--- config.mk ---
export PLATFORM = asap7
export DESIGN_NAME = sekwenser_rozruchu
export DESIGN_NICKNAME = d
export VERILOG_FILES = /design/src/rtl/sekwenser_rozruchu.sv
export SDC_FILE = /design/constraint.sdc
export NUM_CORES = 1
export LEC_CHECK = 0
export BUFFER_PORTS_ARGS = -buffer_cell BUFx2_ASAP7_75t_R
export CORE_UTILIZATION = 55
export CORNER = BC
export DETAILED_ROUTE_END_ITERATION = 8
export PLACE_DENSITY_LB_ADDON = 0.2
export SKIP_LAST_GASP = 1
export SYNTH_ARGS = -nofsm -noshare
export SYNTH_HDL_FRONTEND = slang
export SYNTH_SLANG_ARGS = --single-unit
--- constraint.sdc ---
# times in ps, capacitances in fF
create_clock -name clk -period 900 [get_ports clk]
set_input_delay 135 -clock clk [delete_from_list [all_inputs] [get_ports clk]]
set_output_delay 135 -clock clk [all_outputs]
set_load 0.5 [all_outputs]
--- src/rtl/sekwenser_rozruchu.sv ---
// Engine start-sequence controller: primes ignition, cranks with a time limit,
// confirms run from RPM, retries with cooldown and latches a fault after the last attempt.
module sekwenser_rozruchu #(
   parameter int unsigned MAX_PROB        = 3,
   parameter int unsigned CZAS_ZAPLONU_S  = 1,
   parameter int unsigned CZAS_ROZRUCHU_S = 5,
   parameter int unsigned CZAS_PRZERWY_S  = 10,
   parameter int unsigned PROG_OBROTOW    = 400,
   parameter int unsigned STAB_CYKLI      = 100
) (
   input  logic        clk,
   input  logic        rst,
   input  logic [31:0] taktowanie,
   input  logic        start,
   input  logic        stop,
   input  logic [15:0] obroty,
   output logic        rozruch,
   output logic        zaplon,
   output logic        silnik_pracuje,
   output logic        blad,
   output logic [3:0]  proba,
   output logic [2:0]  stan
);

   localparam int unsigned MAX_S_A = (CZAS_ZAPLONU_S > CZAS_ROZRUCHU_S) ? CZAS_ZAPLONU_S : CZAS_ROZRUCHU_S;
   localparam int unsigned MAX_S   = (MAX_S_A > CZAS_PRZERWY_S) ? MAX_S_A : CZAS_PRZERWY_S;
   localparam int unsigned SEK_W   = ($clog2(MAX_S + 1) < 1) ? 1 : $clog2(MAX_S + 1);
   localparam int unsigned STAB_W  = ($clog2(STAB_CYKLI + 1) < 1) ? 1 : $clog2(STAB_CYKLI + 1);
   localparam int unsigned PRESC_W = 32;

   typedef enum logic [2:0] {
      SPOCZYNEK = 3'd0,
      ZAPLON    = 3'd1,
      ROZRUCH   = 3'd2,
      PRZERWA   = 3'd3,
      PRACA     = 3'd4,
      BLAD      = 3'd5
   } stan_t;

   stan_t               stan_q;
   stan_t               stan_next;
   logic [3:0]          proba_q;
   logic [3:0]          proba_next;
   logic [PRESC_W-1:0]  presc_q;
   logic [SEK_W-1:0]    sek_q;
   logic [STAB_W-1:0]   stab_q;
   logic                start_d;
   logic                uzbrojony;

   logic                start_edge_c;
   logic                tick_c;
   logic                zmiana_c;
   logic                stab_hit_c;
   logic                stab_done_c;
   logic                zaplon_koniec_c;
   logic                rozruch_koniec_c;
   logic                przerwa_koniec_c;

   // A start held high since reset must first be seen low before an edge counts.
   assign start_edge_c = start & ~start_d & uzbrojony;

   assign tick_c = (taktowanie != 32'd0) && (presc_q >= (taktowanie - 32'd1));

   assign zaplon_koniec_c  = tick_c && ((32'(sek_q) + 32'd1) >= CZAS_ZAPLONU_S);
   assign rozruch_koniec_c = tick_c && ((32'(sek_q) + 32'd1) >= CZAS_ROZRUCHU_S);
   assign przerwa_koniec_c = tick_c && ((32'(sek_q) + 32'd1) >= CZAS_PRZERWY_S);

   // One counter serves run confirmation while cranking and stall detection while running.
   always_comb begin
      stab_hit_c = 1'b0;
      if (stan_q == ROZRUCH) begin
         stab_hit_c = (obroty >= 16'(PROG_OBROTOW));
      end else if (stan_q == PRACA) begin
         stab_hit_c = (obroty == 16'd0);
      end
   end

   assign stab_done_c = stab_hit_c && ((32'(stab_q) + 32'd1) >= STAB_CYKLI);
   assign zmiana_c    = (stan_next != stan_q);

   // State register.
   always_ff @(posedge clk or posedge rst) begin
      if (rst) begin
         stan_q  <= SPOCZYNEK;
         proba_q <= 4'd0;
      end else begin
         stan_q  <= stan_next;
         proba_q <= proba_next;
      end
   end

   // Next-state logic; stop overrides everything.
   always_comb begin
      stan_next  = stan_q;
      proba_next = proba_q;
      if (stop) begin
         stan_next  = SPOCZYNEK;
         proba_next = 4'd0;
      end else begin
         unique case (stan_q)
            SPOCZYNEK: begin
               proba_next = 4'd0;
               if (start_edge_c) begin
                  stan_next  = ZAPLON;
                  proba_next = 4'd1;
               end
            end
            ZAPLON: begin
               if (zaplon_koniec_c) begin
                  stan_next = ROZRUCH;
               end
            end
            ROZRUCH: begin
               if (stab_done_c) begin
                  stan_next = PRACA;
               end else if (rozruch_koniec_c) begin
                  stan_next = (proba_q >= 4'(MAX_PROB)) ? BLAD : PRZERWA;
               end
            end
            PRZERWA: begin
               if (przerwa_koniec_c) begin
                  stan_next  = ZAPLON;
                  proba_next = (proba_q != 4'hF) ? proba_q + 4'd1 : proba_q;
               end
            end
            PRACA: begin
               if (stab_done_c) begin
                  stan_next  = SPOCZYNEK;
                  proba_next = 4'd0;
               end
            end
            BLAD: begin
               stan_next = BLAD;
            end
            default: begin
               stan_next  = SPOCZYNEK;
               proba_next = 4'd0;
            end
         endcase
      end
   end

   // Prescaler and seconds counter, restarted on every state entry.
   always_ff @(posedge clk or posedge rst) begin
      if (rst) begin
         presc_q <= '0;
         sek_q   <= '0;
      end else if (zmiana_c) begin
         presc_q <= '0;
         sek_q   <= '0;
      end else if (tick_c) begin
         presc_q <= '0;
         if (sek_q != {SEK_W{1'b1}}) begin
            sek_q <= sek_q + SEK_W'(1);
         end
      end else if (taktowanie != 32'd0) begin
         presc_q <= presc_q + PRESC_W'(1);
      end
   end

   // Consecutive-cycle counter for stability / stall.
   always_ff @(posedge clk or posedge rst) begin
      if (rst) begin
         stab_q <= '0;
      end else if (zmiana_c || !stab_hit_c) begin
         stab_q <= '0;
      end else if (stab_q != {STAB_W{1'b1}}) begin
         stab_q <= stab_q + STAB_W'(1);
      end
   end

   // Start edge detector.
   always_ff @(posedge clk or posedge rst) begin
      if (rst) begin
         start_d   <= 1'b0;
         uzbrojony <= 1'b0;
      end else begin
         start_d   <= start;
         uzbrojony <= uzbrojony | ~start;
      end
   end

   // Outputs decoded from the next state so they move on the same edge as stan.
   always_ff @(posedge clk or posedge rst) begin
      if (rst) begin
         rozruch        <= 1'b0;
         zaplon         <= 1'b0;
         silnik_pracuje <= 1'b0;
         blad           <= 1'b0;
         proba          <= 4'd0;
      end else begin
         rozruch        <= (stan_next == ROZRUCH);
         zaplon         <= (stan_next == ZAPLON) || (stan_next == ROZRUCH) || (stan_next == PRACA);
         silnik_pracuje <= (stan_next == PRACA);
         blad           <= (stan_next == BLAD);
         proba          <= proba_next;
      end
   end

   assign stan = stan_q;

endmodule

==> results of run 1 <==
==> cell usage in the layout, fill, tap and decap left out, types with 16 or more instances in the layout <==
cell / instances
XNOR2x2: 22
OR3x1: 43
TIEHIx1: 56
OAI21x1: 19
DFFASRHQNx1: 56
OA21x2: 67
AND2x2: 39
OR2x2: 27
AO21x1: 26
NAND2x1: 18
BUFx2: 62
AND4x1: 16
INVx1: 64
NOR2x1: 37
OR4x1: 44
AND3x1: 40
==> synthesized netlist by cell type, drive strengths merged (11+ instances only) <==
master | instances | area, µm²
AND2 | 39 | 3.41
AND3 | 40 | 3.50
AND4 | 17 | 1.75
AO21 | 26 | 2.27
AO221 | 11 | 1.60
BUF | 53 | 4.30
DFFASRHQN | 56 | 21.2
INV | 64 | 2.80
NAND2 | 18 | 1.57
NOR2 | 37 | 3.24
OA21 | 67 | 6.84
OA211 | 11 | 1.28
OAI21 | 19 | 2.22
OR2 | 27 | 2.36
OR3 | 43 | 3.76
OR4 | 44 | 4.49
XNOR2 | 23 | 3.70
==> critical path, stage by stage <==
cell	delay, ps
BUFx2	17
OR5x1	74
OR4x1	57
NOR3x1	21
XOR2x2	33
OR2x2	15
AO221x1	23
OA222x2	26
OA211x2	64
OR2x2	35
AO32x1	18
AND4x2	69
AND4x1	34
==> area by class of cell <==
cell class              count  area (µm²)  share of cell area
tie cells                  56        2.45              0.0278
repair buffers             64        4.69              0.0533
clock inverters             1      0.0729            0.000828
inverters                  64        2.80              0.0318
clock buffers               7       0.860             0.00976
multi-input cells         497        53.4               0.606
flip-flops and latches     56        21.2               0.241
well taps                  88        2.57              0.0291
==> power groups by stage <==
stage          clock network [W]  logic [W]  registers, W
2_1_floorplan                  0  0.0000463     0.0000658
3_3_place_gp                   0  0.0000520     0.0000694
3_5_place_dp                   0  0.0000529     0.0000694
4_1_cts                0.0000551  0.0000529     0.0000675
5_1_grt                0.0000572  0.0000555     0.0000681
6_report               0.0000548  0.0000531     0.0000677
==> kinds of logic after synthesis <==
family	Yosys count
buf+inv	117
other cells	1
compound gates	174
fa+ha+maj	2
xor+xnor	31
simple gates	290
flops	56
==> sequential cells by signal (all words and copies together) (netlist names), 3 cells and up <==
| signal | cells |
|---|---|
| presc_q | 32 |
| proba | 4 |
| sek_q | 4 |
| stab_q | 7 |
| stan | 3 |
==> how the worst max path moves through the flow <==
| stage | endpoint | start | cells past startpoint |
|---|---|---|---|
| 6_report | stab_q[3]$_DFF_PP0_ | taktowanie[2] | 13 |
| 5_1_grt | stab_q[3]$_DFF_PP0_ | taktowanie[2] | 14 |
| 4_1_cts | stab_q[3]$_DFF_PP0_ | taktowanie[2] | 13 |
| 3_5_place_dp | stab_q[3]$_DFF_PP0_ | taktowanie[2] | 13 |
| 3_3_place_gp | stab_q[2]$_DFF_PP0_ | taktowanie[2] | 13 |
| 2_1_floorplan | proba[2]$_DFFE_PP0P_ | taktowanie[11] | 16 |
==> through the flow <==
step / power (W) / setup WS, ps / hold WS (ps) / utilization
global route: 0.000181 / 271 / 39.3 / 0.610
detailed placement: 0.000122 / 243 / 37.6 / 0.604
global placement: 0.000121 / 245 / 37.2 / 0.604
floorplan: 0.000112 / 397 / 35.7 / -
finish: 0.000176 / 279 / 38.2 / 0.610
CTS: 0.000176 / 290 / 38.2 / 0.610
==> layer usage <==
layer  vias to the layer above  track usage
M7                           -            0
M5                           0       0.0136
M4                          26       0.0269
M6                           0            0
M3                         348        0.206
M2                        3614        0.242
M1                        2493            -
==> results.toml, run 1 <==
[status]
outcome = "completed"

[route]
routedWlPerCell_um = 1.99
vias_per_cell = 7.78
num_vias = 6481
firstDrtPassIters = 4
drc = 0
m4_length_um = 165
postRouteWirelength_um = 1660
wirelength_m2_um = 642
m3WireLength_um = 830
ant_nets = 0
drtIter0Drc = 149
top_layer_used = "M5"

[logic_synthesis]
synth_fa_ha_area_frac = 0.00321
synth_flop_cell = "DFFASRHQNx1"
avgSynthCellArea_um2 = 0.122
synthArstFlopShare = 1.00
netlist_instances = 671
syn_area_um2 = 81.8
synth_seq_cells = 56
yosysSeqAreaShare = 0.260
synth_comb_area_leader = "simple AND/OR/NAND/NOR gates"
synth-compound-area-share = 0.252
synthDistinctLibCells = 40
yosys.area_share.simple = 0.337
synth_xor_area_frac = 0.0610
yosys_warnings = 1

[die]
pin_count = 63
die_y_um = 14.2
initial_utilization = 0.567
num_rows = 44
die_area_um2 = 201
design.core.area_um2 = 144
die_x_um = 14.2

[global_routing]
gr-usage-all-layers = 0.101
grt_max_degree = 57
grt_pass1_vias = 5951
grt_first_pass_wirelength_um = 2700
grt_overflow_total = 0

[placement]
port_buffers = 62
dp.cells = 825
postPlaceCellArea_um2 = 87.2
place_congestion = 0.549
dp_hpwl_um = 1250

[worst_setup_path]
crit_path_start_kind = "primary input"
r2r-end = "sek_q[0]$_DFFE_PP0P_"
cp_max_fo = 54
crit_arrival_ps = 652
critPathCaptureType = "flop"
reg2reg_from = "presc_q[30]$_DFFE_PP0P_"
reg2reg_setup_slack_ps = 424
crit_type = "in -> reg"
r2r_cells = 12
cp.required_ps = 932

[timing]
rsz0062_at_grt = "false"
drv_slew = 0
finalSetupTns_ps = 0
max_clock_freq_mhz = 1610
setup_viol = 0
post-route-min-period_ps = 621
clock_skew_ps = 4.23
period_share = 0.690
hold_viol_final = 0
relSlewSlack = 0.520
max_slew.worst_pin.slew_ps = 153

[clocking]
htree_num_levels = 2
cts_root_buf = "BUFx4"
post-cts-setup-buffer-count = 0
cts.clk_slew.worst_paths_ps = 23
cts_buffers = 5
cts_tree = "done"
cts.sink_count = 56
cts_resized = 0
ctsHoldBuffers = 0
clockBufferDepth = 2
clock_latency_ps = 46

[power_and_ir_drop]
peakVddDrop_mv = 0.831
p_leak_nw = 49.3
p_per_area_nw_per_um2 = 1990
p_comb_frac = 0.302
sw_frac_of_total = 0.369
p_switching_w = 0.0000648
p_seq_frac = 0.386
clkPwrFrac = 0.312
cellInternalPower_w = 0.000111

[worst_hold_path]
hold_start = "uzbrojony$_DFF_PP0_"
hold-path-cell-count = 1
worstHoldEndpoint = "uzbrojony$_DFF_PP0_"
hp-class = "reg -> reg"

[layout]
fin_cells = 833
drive_gt1_frac = 0.358
area_growth_pct = 7.70
fillers = 777
antenna_cells = 0
layout.nets = 796
postLayoutCellArea_um2 = 88.1

[job]
drv_cap = 0
Power figures use the tool's default switching activity.
==> inputs of run 2 (changes only) <==
Settings changed: ABC_AREA from default to 1.
Clock period 900 ps to 585 ps, I/O delays scaled along.
==> results.toml, run 2 <==
[layout]
final_common_cell = "NAND2x1"
largest_reg_flops = 32
reg.largest.list = "presc_q x32, stab_q x7"
area_growth_pct = 11.3
antenna_cells = 0
layout_common_cells = "NAND2x1 (117), INVx1 (113), NOR2x1 (85)"
regMostFlops = "presc_q"
fillers = 920
drive_gt1_frac = 0.230
layout.nets = 915

[logic_synthesis]
synthTopCellsByCount = "NAND2x1 (117), INVx1 (113), NOR2x1 (85)"
syn_area_um2 = 92.2
synth_flop_cell = "DFFASRHQNx1"
yosys.cell_count.top_type = "NAND2x1"
synth_seq_cells = 56
yosysTopAreaCellShare = 0.230
avgSynthCellArea_um2 = 0.124
synth_top_area_cell = "DFFASRHQNx1"
yosys-top-cells-area = "DFFASRHQNx1 (23%), NAND3x1 (14%), NAND2x1 (11%)"
yosys_warnings = 1
synthArstFlopShare = 1.00
synthDistinctLibCells = 32
netlist_instances = 746
yosysSeqAreaShare = 0.230

[die]
die_area_um2 = 223
pin_count = 63
initial_utilization = 0.563
die_x_um = 14.9
design.core.area_um2 = 164
num_rows = 47
die_y_um = 14.9

[global_routing]
grt_max_degree = 57
grt_pass1_vias = 6211
grt_overflow_total = 0
gr-usage-all-layers = 0.0946
grt_first_pass_wirelength_um = 2840

[timing]
post-route-min-period_ps = 515
hold_ws_ps = 38.7
max_slew.worst_pin.slew_ps = 141
setup_viol = 0
drv_slew = 0
rsz0062_at_grt = "false"
relSlewSlack = 0.558
period_share = 0.879
clock_skew_ps = 4.77
fin_ws_ps = 70.5
hold_viol_final = 0
max_clock_freq_mhz = 1940
finalSetupTns_ps = 0

[clocking]
cts.clk_slew.worst_paths_ps = 26
cts.sink_count = 56
post-cts-setup-buffer-count = 0
cts_root_buf = "BUFx4"
cts_resized = 0
cts_tree = "done"
clock_latency_ps = 48
cts_buffers = 5
clockBufferDepth = 2
ctsHoldBuffers = 0
htree_num_levels = 2

[worst_hold_path]
hold_start = "proba[2]$_DFFE_PP0P_"
hp-class = "reg -> reg"
worstHoldEndpoint = "proba[2]$_DFFE_PP0P_"
hold-path-cell-count = 1

[route]
routedWlPerCell_um = 1.74
drtIter0Drc = 117
firstDrtPassIters = 3
ant_nets = 0
drc = 0
num_vias = 6359
postRouteWirelength_um = 1660
vias_per_cell = 6.64

[power_and_ir_drop]
peakVddDrop_mv = 1.38
p_leak_nw = 57.2
finalPower_w = 0.000296
p_per_area_nw_per_um2 = 2880

[placement]
place_congestion = 0.591
port_buffers = 62
dp_hpwl_um = 1370
post-place-ws_ps = 27.7

[worst_setup_path]
crit_family = "simple AND/OR/NAND/NOR gates"
reg2reg_from = "presc_q[0]$_DFFE_PP0P_"
reg2reg_setup_slack_ps = 157
cp_slowest_cell = "NOR2x1"
crit_arrival_ps = 548
cpPeakStageDelay_ps = 31
r2r_cells = 18
cp.depth = 24
path_buf_inv = 3
cp.required_ps = 618
r2r-end = "presc_q[30]$_DFFE_PP0P_"
cp_max_fo = 14
crit_path_start_kind = "primary input"
crit_type = "in -> reg"
critPathCaptureType = "flop"
crit_chain = "BUFx2 -> NOR2x1 -> NAND2x1 -> NOR2x2 -> NAND2x1 -> NOR2x1 -> BUFx3 -> XOR2x2 -> XOR2x2 -> OAI21x1 -> NOR2x1 -> NAND2x1 -> NOR2x1 -> NOR2x1 -> AOI21x1 -> AOI21x1 -> NOR2x1 -> AOI21x1 -> XOR2x2 -> NAND2x1 -> NOR2x2 -> BUFx6f -> NAND3x1 -> NAND2x1"
crit_top_cell = "NOR2x1"

[job]
drv_cap = 0

[status]
outcome = "completed"
## run 2: cell count changes in the layout (fill, tap and decap cells not counted), sizes merged, moves of 48 or more
cell,change
INV,+50
OA21,-60
NOR2,+60
XOR2,+48
NAND2,+105
NAND3,+77
## run 2: logic make-up (layout without fill, tap and decap cells)
family / Yosys count / count (layout) / share of synthesized area
other: 1 / 56 / 0.000474
buffers and inverters: 130 / 193 / 0.0693
XOR/XNOR: 58 / 58 / 0.101
adder cells (fa/ha/maj): 3 / 3 / 0.00427
AO/OA/AOI/OAI: 121 / 121 / 0.148
flip-flops: 56 / 56 / 0.230
AND/OR/NAND/NOR: 377 / 377 / 0.447
## run 2: layout make-up
type                            instances  area, µm²  share of cell area
Clock buffer                            5      0.510             0.00497
Inverter                              113       4.94              0.0482
Sequential cell                        56       21.2               0.207
Tie cell                               56       2.45              0.0239
Clock inverter                          3      0.525             0.00512
Multi-Input combinational cell        559       64.5               0.629
Timing Repair Buffer                   72       5.69              0.0554
Tap cell                               94       2.74              0.0267
## run 2: stage by stage
step / utilization / area, µm² / cells
final: 0.627 / 103 / 958
after global routing: 0.627 / 103 / 958
after CTS: 0.627 / 103 / 958
after detailed placement: 0.620 / 102 / 950
after global placement: 0.620 / 102 / 950
after floorplan: - / 94.6 / 801
## run 2: per-layer routing
layer	GRT usage	routed length [µm]	up-vias
M1	-	-	2555
M2	0.219	632	3491
M3	0.199	861	263
M4	0.0179	123	50
M5	0.0212	47	0
M6	0	0	0
M7	0	0	-
## run 2: power by group
part | total, W | internal (W) | switching [W] | leakage, nW
logic | 0.000118 | 0.0000473 | 0.0000709 | 50.9
clock network | 0.0000793 | 0.0000255 | 0.0000538 | 0.638
registers | 0.0000983 | 0.0000912 | 0.00000708 | 5.67
total | 0.000296 | 0.000164 | 0.000132 | 57.2
## run 2: worst max-delay path by stage
stage	start	endpoint	slack (ps)
2_1_floorplan	taktowanie[19]	stab_q[1]$_DFF_PP0_	94
3_3_place_gp	taktowanie[17]	presc_q[14]$_DFFE_PP0P_	37
3_5_place_dp	taktowanie[17]	presc_q[15]$_DFFE_PP0P_	28
4_1_cts	taktowanie[17]	presc_q[15]$_DFFE_PP0P_	77
5_1_grt	taktowanie[17]	presc_q[15]$_DFFE_PP0P_	52
6_report	taktowanie[17]	presc_q[17]$_DFFE_PP0P_	70
==> inputs of run 3 (changes only) <==
Settings changed: CORE_UTILIZATION 55 to 40.
==> results.toml, run 3 (synthesized netlist as in run 2, its figures left out) <==
[placement]
port_buffers = 62
postPlaceCellArea_um2 = 102
post-place-ws_ps = 31.0
place_congestion = 0.543
dp_hpwl_um = 1320

[timing]
hold_viol_final = 0
finalSetupTns_ps = 0
fin_ws_ps = 72.4
hold_ws_ps = 37.5
period_share = 0.876
rsz0062_at_grt = "false"
clock_skew_ps = 4.74
post-route-min-period_ps = 513
max_clock_freq_mhz = 1950
setup_viol = 0
drv_slew = 0
max_slew.worst_pin.slew_ps = 144
relSlewSlack = 0.549

[layout]
drive_gt1_frac = 0.229
regMostFlops = "presc_q"
antenna_cells = 0
largest_reg_flops = 32
final_common_cell = "NAND2x1"
fillers = 1260
area_growth_pct = 11.7
layout_common_cells = "NAND2x1 (117), INVx1 (113), NOR2x1 (85)"
layout.nets = 914
reg.largest.list = "presc_q x32, stab_q x7"
postLayoutCellArea_um2 = 103

[clocking]
clockBufferDepth = 2
cts.sink_count = 56
htree_num_levels = 2
cts_tree = "done"
post-cts-setup-buffer-count = 0
clock_latency_ps = 48
ctsHoldBuffers = 0
cts_resized = 0
cts_buffers = 5
cts_root_buf = "BUFx4"
cts.clk_slew.worst_paths_ps = 26

[global_routing]
gr-usage-all-layers = 0.0677
grt_first_pass_wirelength_um = 2690
grt_overflow_total = 0
grt_max_degree = 57
grt_pass1_vias = 5867

[power_and_ir_drop]
p_per_area_nw_per_um2 = 2890
finalPower_w = 0.000297
peakVddDrop_mv = 1.15
p_leak_nw = 57.5

[worst_hold_path]
hold-path-cell-count = 1
hold_start = "start"
worstHoldEndpoint = "start_d$_DFF_PP0_"
hp-class = "in -> reg"

[worst_setup_path]
critPathCaptureType = "flop"
crit_path_start_kind = "primary input"
reg2reg_from = "presc_q[0]$_DFFE_PP0P_"
reg2reg_setup_slack_ps = 154
cp.required_ps = 619
r2r-end = "presc_q[30]$_DFFE_PP0P_"
crit_arrival_ps = 546
r2r_cells = 18
cp_max_fo = 31
crit_type = "in -> reg"

[die]
design.core.area_um2 = 225
pin_count = 63
die_area_um2 = 295
die_y_um = 17.2
die_x_um = 17.2
initial_utilization = 0.411
num_rows = 55

[route]
wirelength_m2_um = 688
routedWlPerCell_um = 1.65
drtIter0Drc = 101
num_vias = 6182
vias_per_cell = 6.35
firstDrtPassIters = 3
m4_length_um = 73
postRouteWirelength_um = 1600
drc = 0
ant_nets = 0
m3WireLength_um = 789

[job]
drv_cap = 0

[status]
outcome = "completed"
==> run 3: changes by cell type in the layout (fill, tap and decap cells not counted), sizes merged <==
cell | before | now
CKINVDC | 1 | 0
==> run 3: through the flow <==
| step | util | cells |
|---|---|---|
| after floorplan | - | 801 |
| after global placement | 0.455 | 965 |
| after detailed placement | 0.455 | 965 |
| after CTS | 0.459 | 973 |
| after global routing | 0.459 | 973 |
| final | 0.459 | 973 |
==> run 3: layer usage <==
layer | GRT usage | vias to the layer above | part of all wire
M5 | 0.0174 | 0 | 0.032
M2 | 0.160 | 3400 | 0.43
M7 | 0 | - | 0
M6 | 0 | 0 | 0
M4 | 0.0130 | 51 | 0.046
M1 | - | 2553 | -
M3 | 0.137 | 178 | 0.49
==> run 3: final cells by class <==
type | count | area [µm²] | share of cell area
Timing Repair Buffer | 71 | 5.77 | 0.0561
Tie cell | 56 | 2.45 | 0.0238
Clock inverter | 2 | 0.175 | 0.00170
Tap cell | 110 | 3.21 | 0.0311
Sequential cell | 56 | 21.2 | 0.206
Inverter | 113 | 4.94 | 0.0480
Multi-Input combinational cell | 559 | 64.5 | 0.627
Clock buffer | 6 | 0.685 | 0.00665
==> run 3: how the worst max path moves through the flow <==
stage,from,end
3_3_place_gp,taktowanie[0],presc_q[1]$_DFFE_PP0P_
2_1_floorplan,taktowanie[19],stab_q[1]$_DFF_PP0_
6_report,taktowanie[0],presc_q[24]$_DFFE_PP0P_
3_5_place_dp,taktowanie[0],presc_q[2]$_DFFE_PP0P_
4_1_cts,taktowanie[0],presc_q[2]$_DFFE_PP0P_
5_1_grt,taktowanie[0],presc_q[24]$_DFFE_PP0P_
==> run 3: power by group <==
| part | internal [W] | leakage (nW) | switching (W) |
|---|---|---|---|
| logic | 0.0000475 | 51.2 | 0.0000694 |
| clock network | 0.0000309 | 0.663 | 0.0000513 |
| registers | 0.0000912 | 5.67 | 0.00000717 |
==> run 3: critical path, stage by stage <==
cell	delay (ps)
BUFx2	14
NOR2x2	16
NAND2x2	19
NOR2x2	22
NAND2x2	18
NOR2x1	25
BUFx3	25
NAND3x1	21
AOI21x1	14
NOR2x1	11
OAI21x1	12
NOR2x1	17
NAND2x1	17
NOR2x1	12
NOR2x1	11
AOI21x1	20
AND3x1	24
OAI21x1	16
XOR2x2	29
NAND2x1	9
NOR2x2	26
BUFx24	31
NAND3x1	12
NAND2x1	12
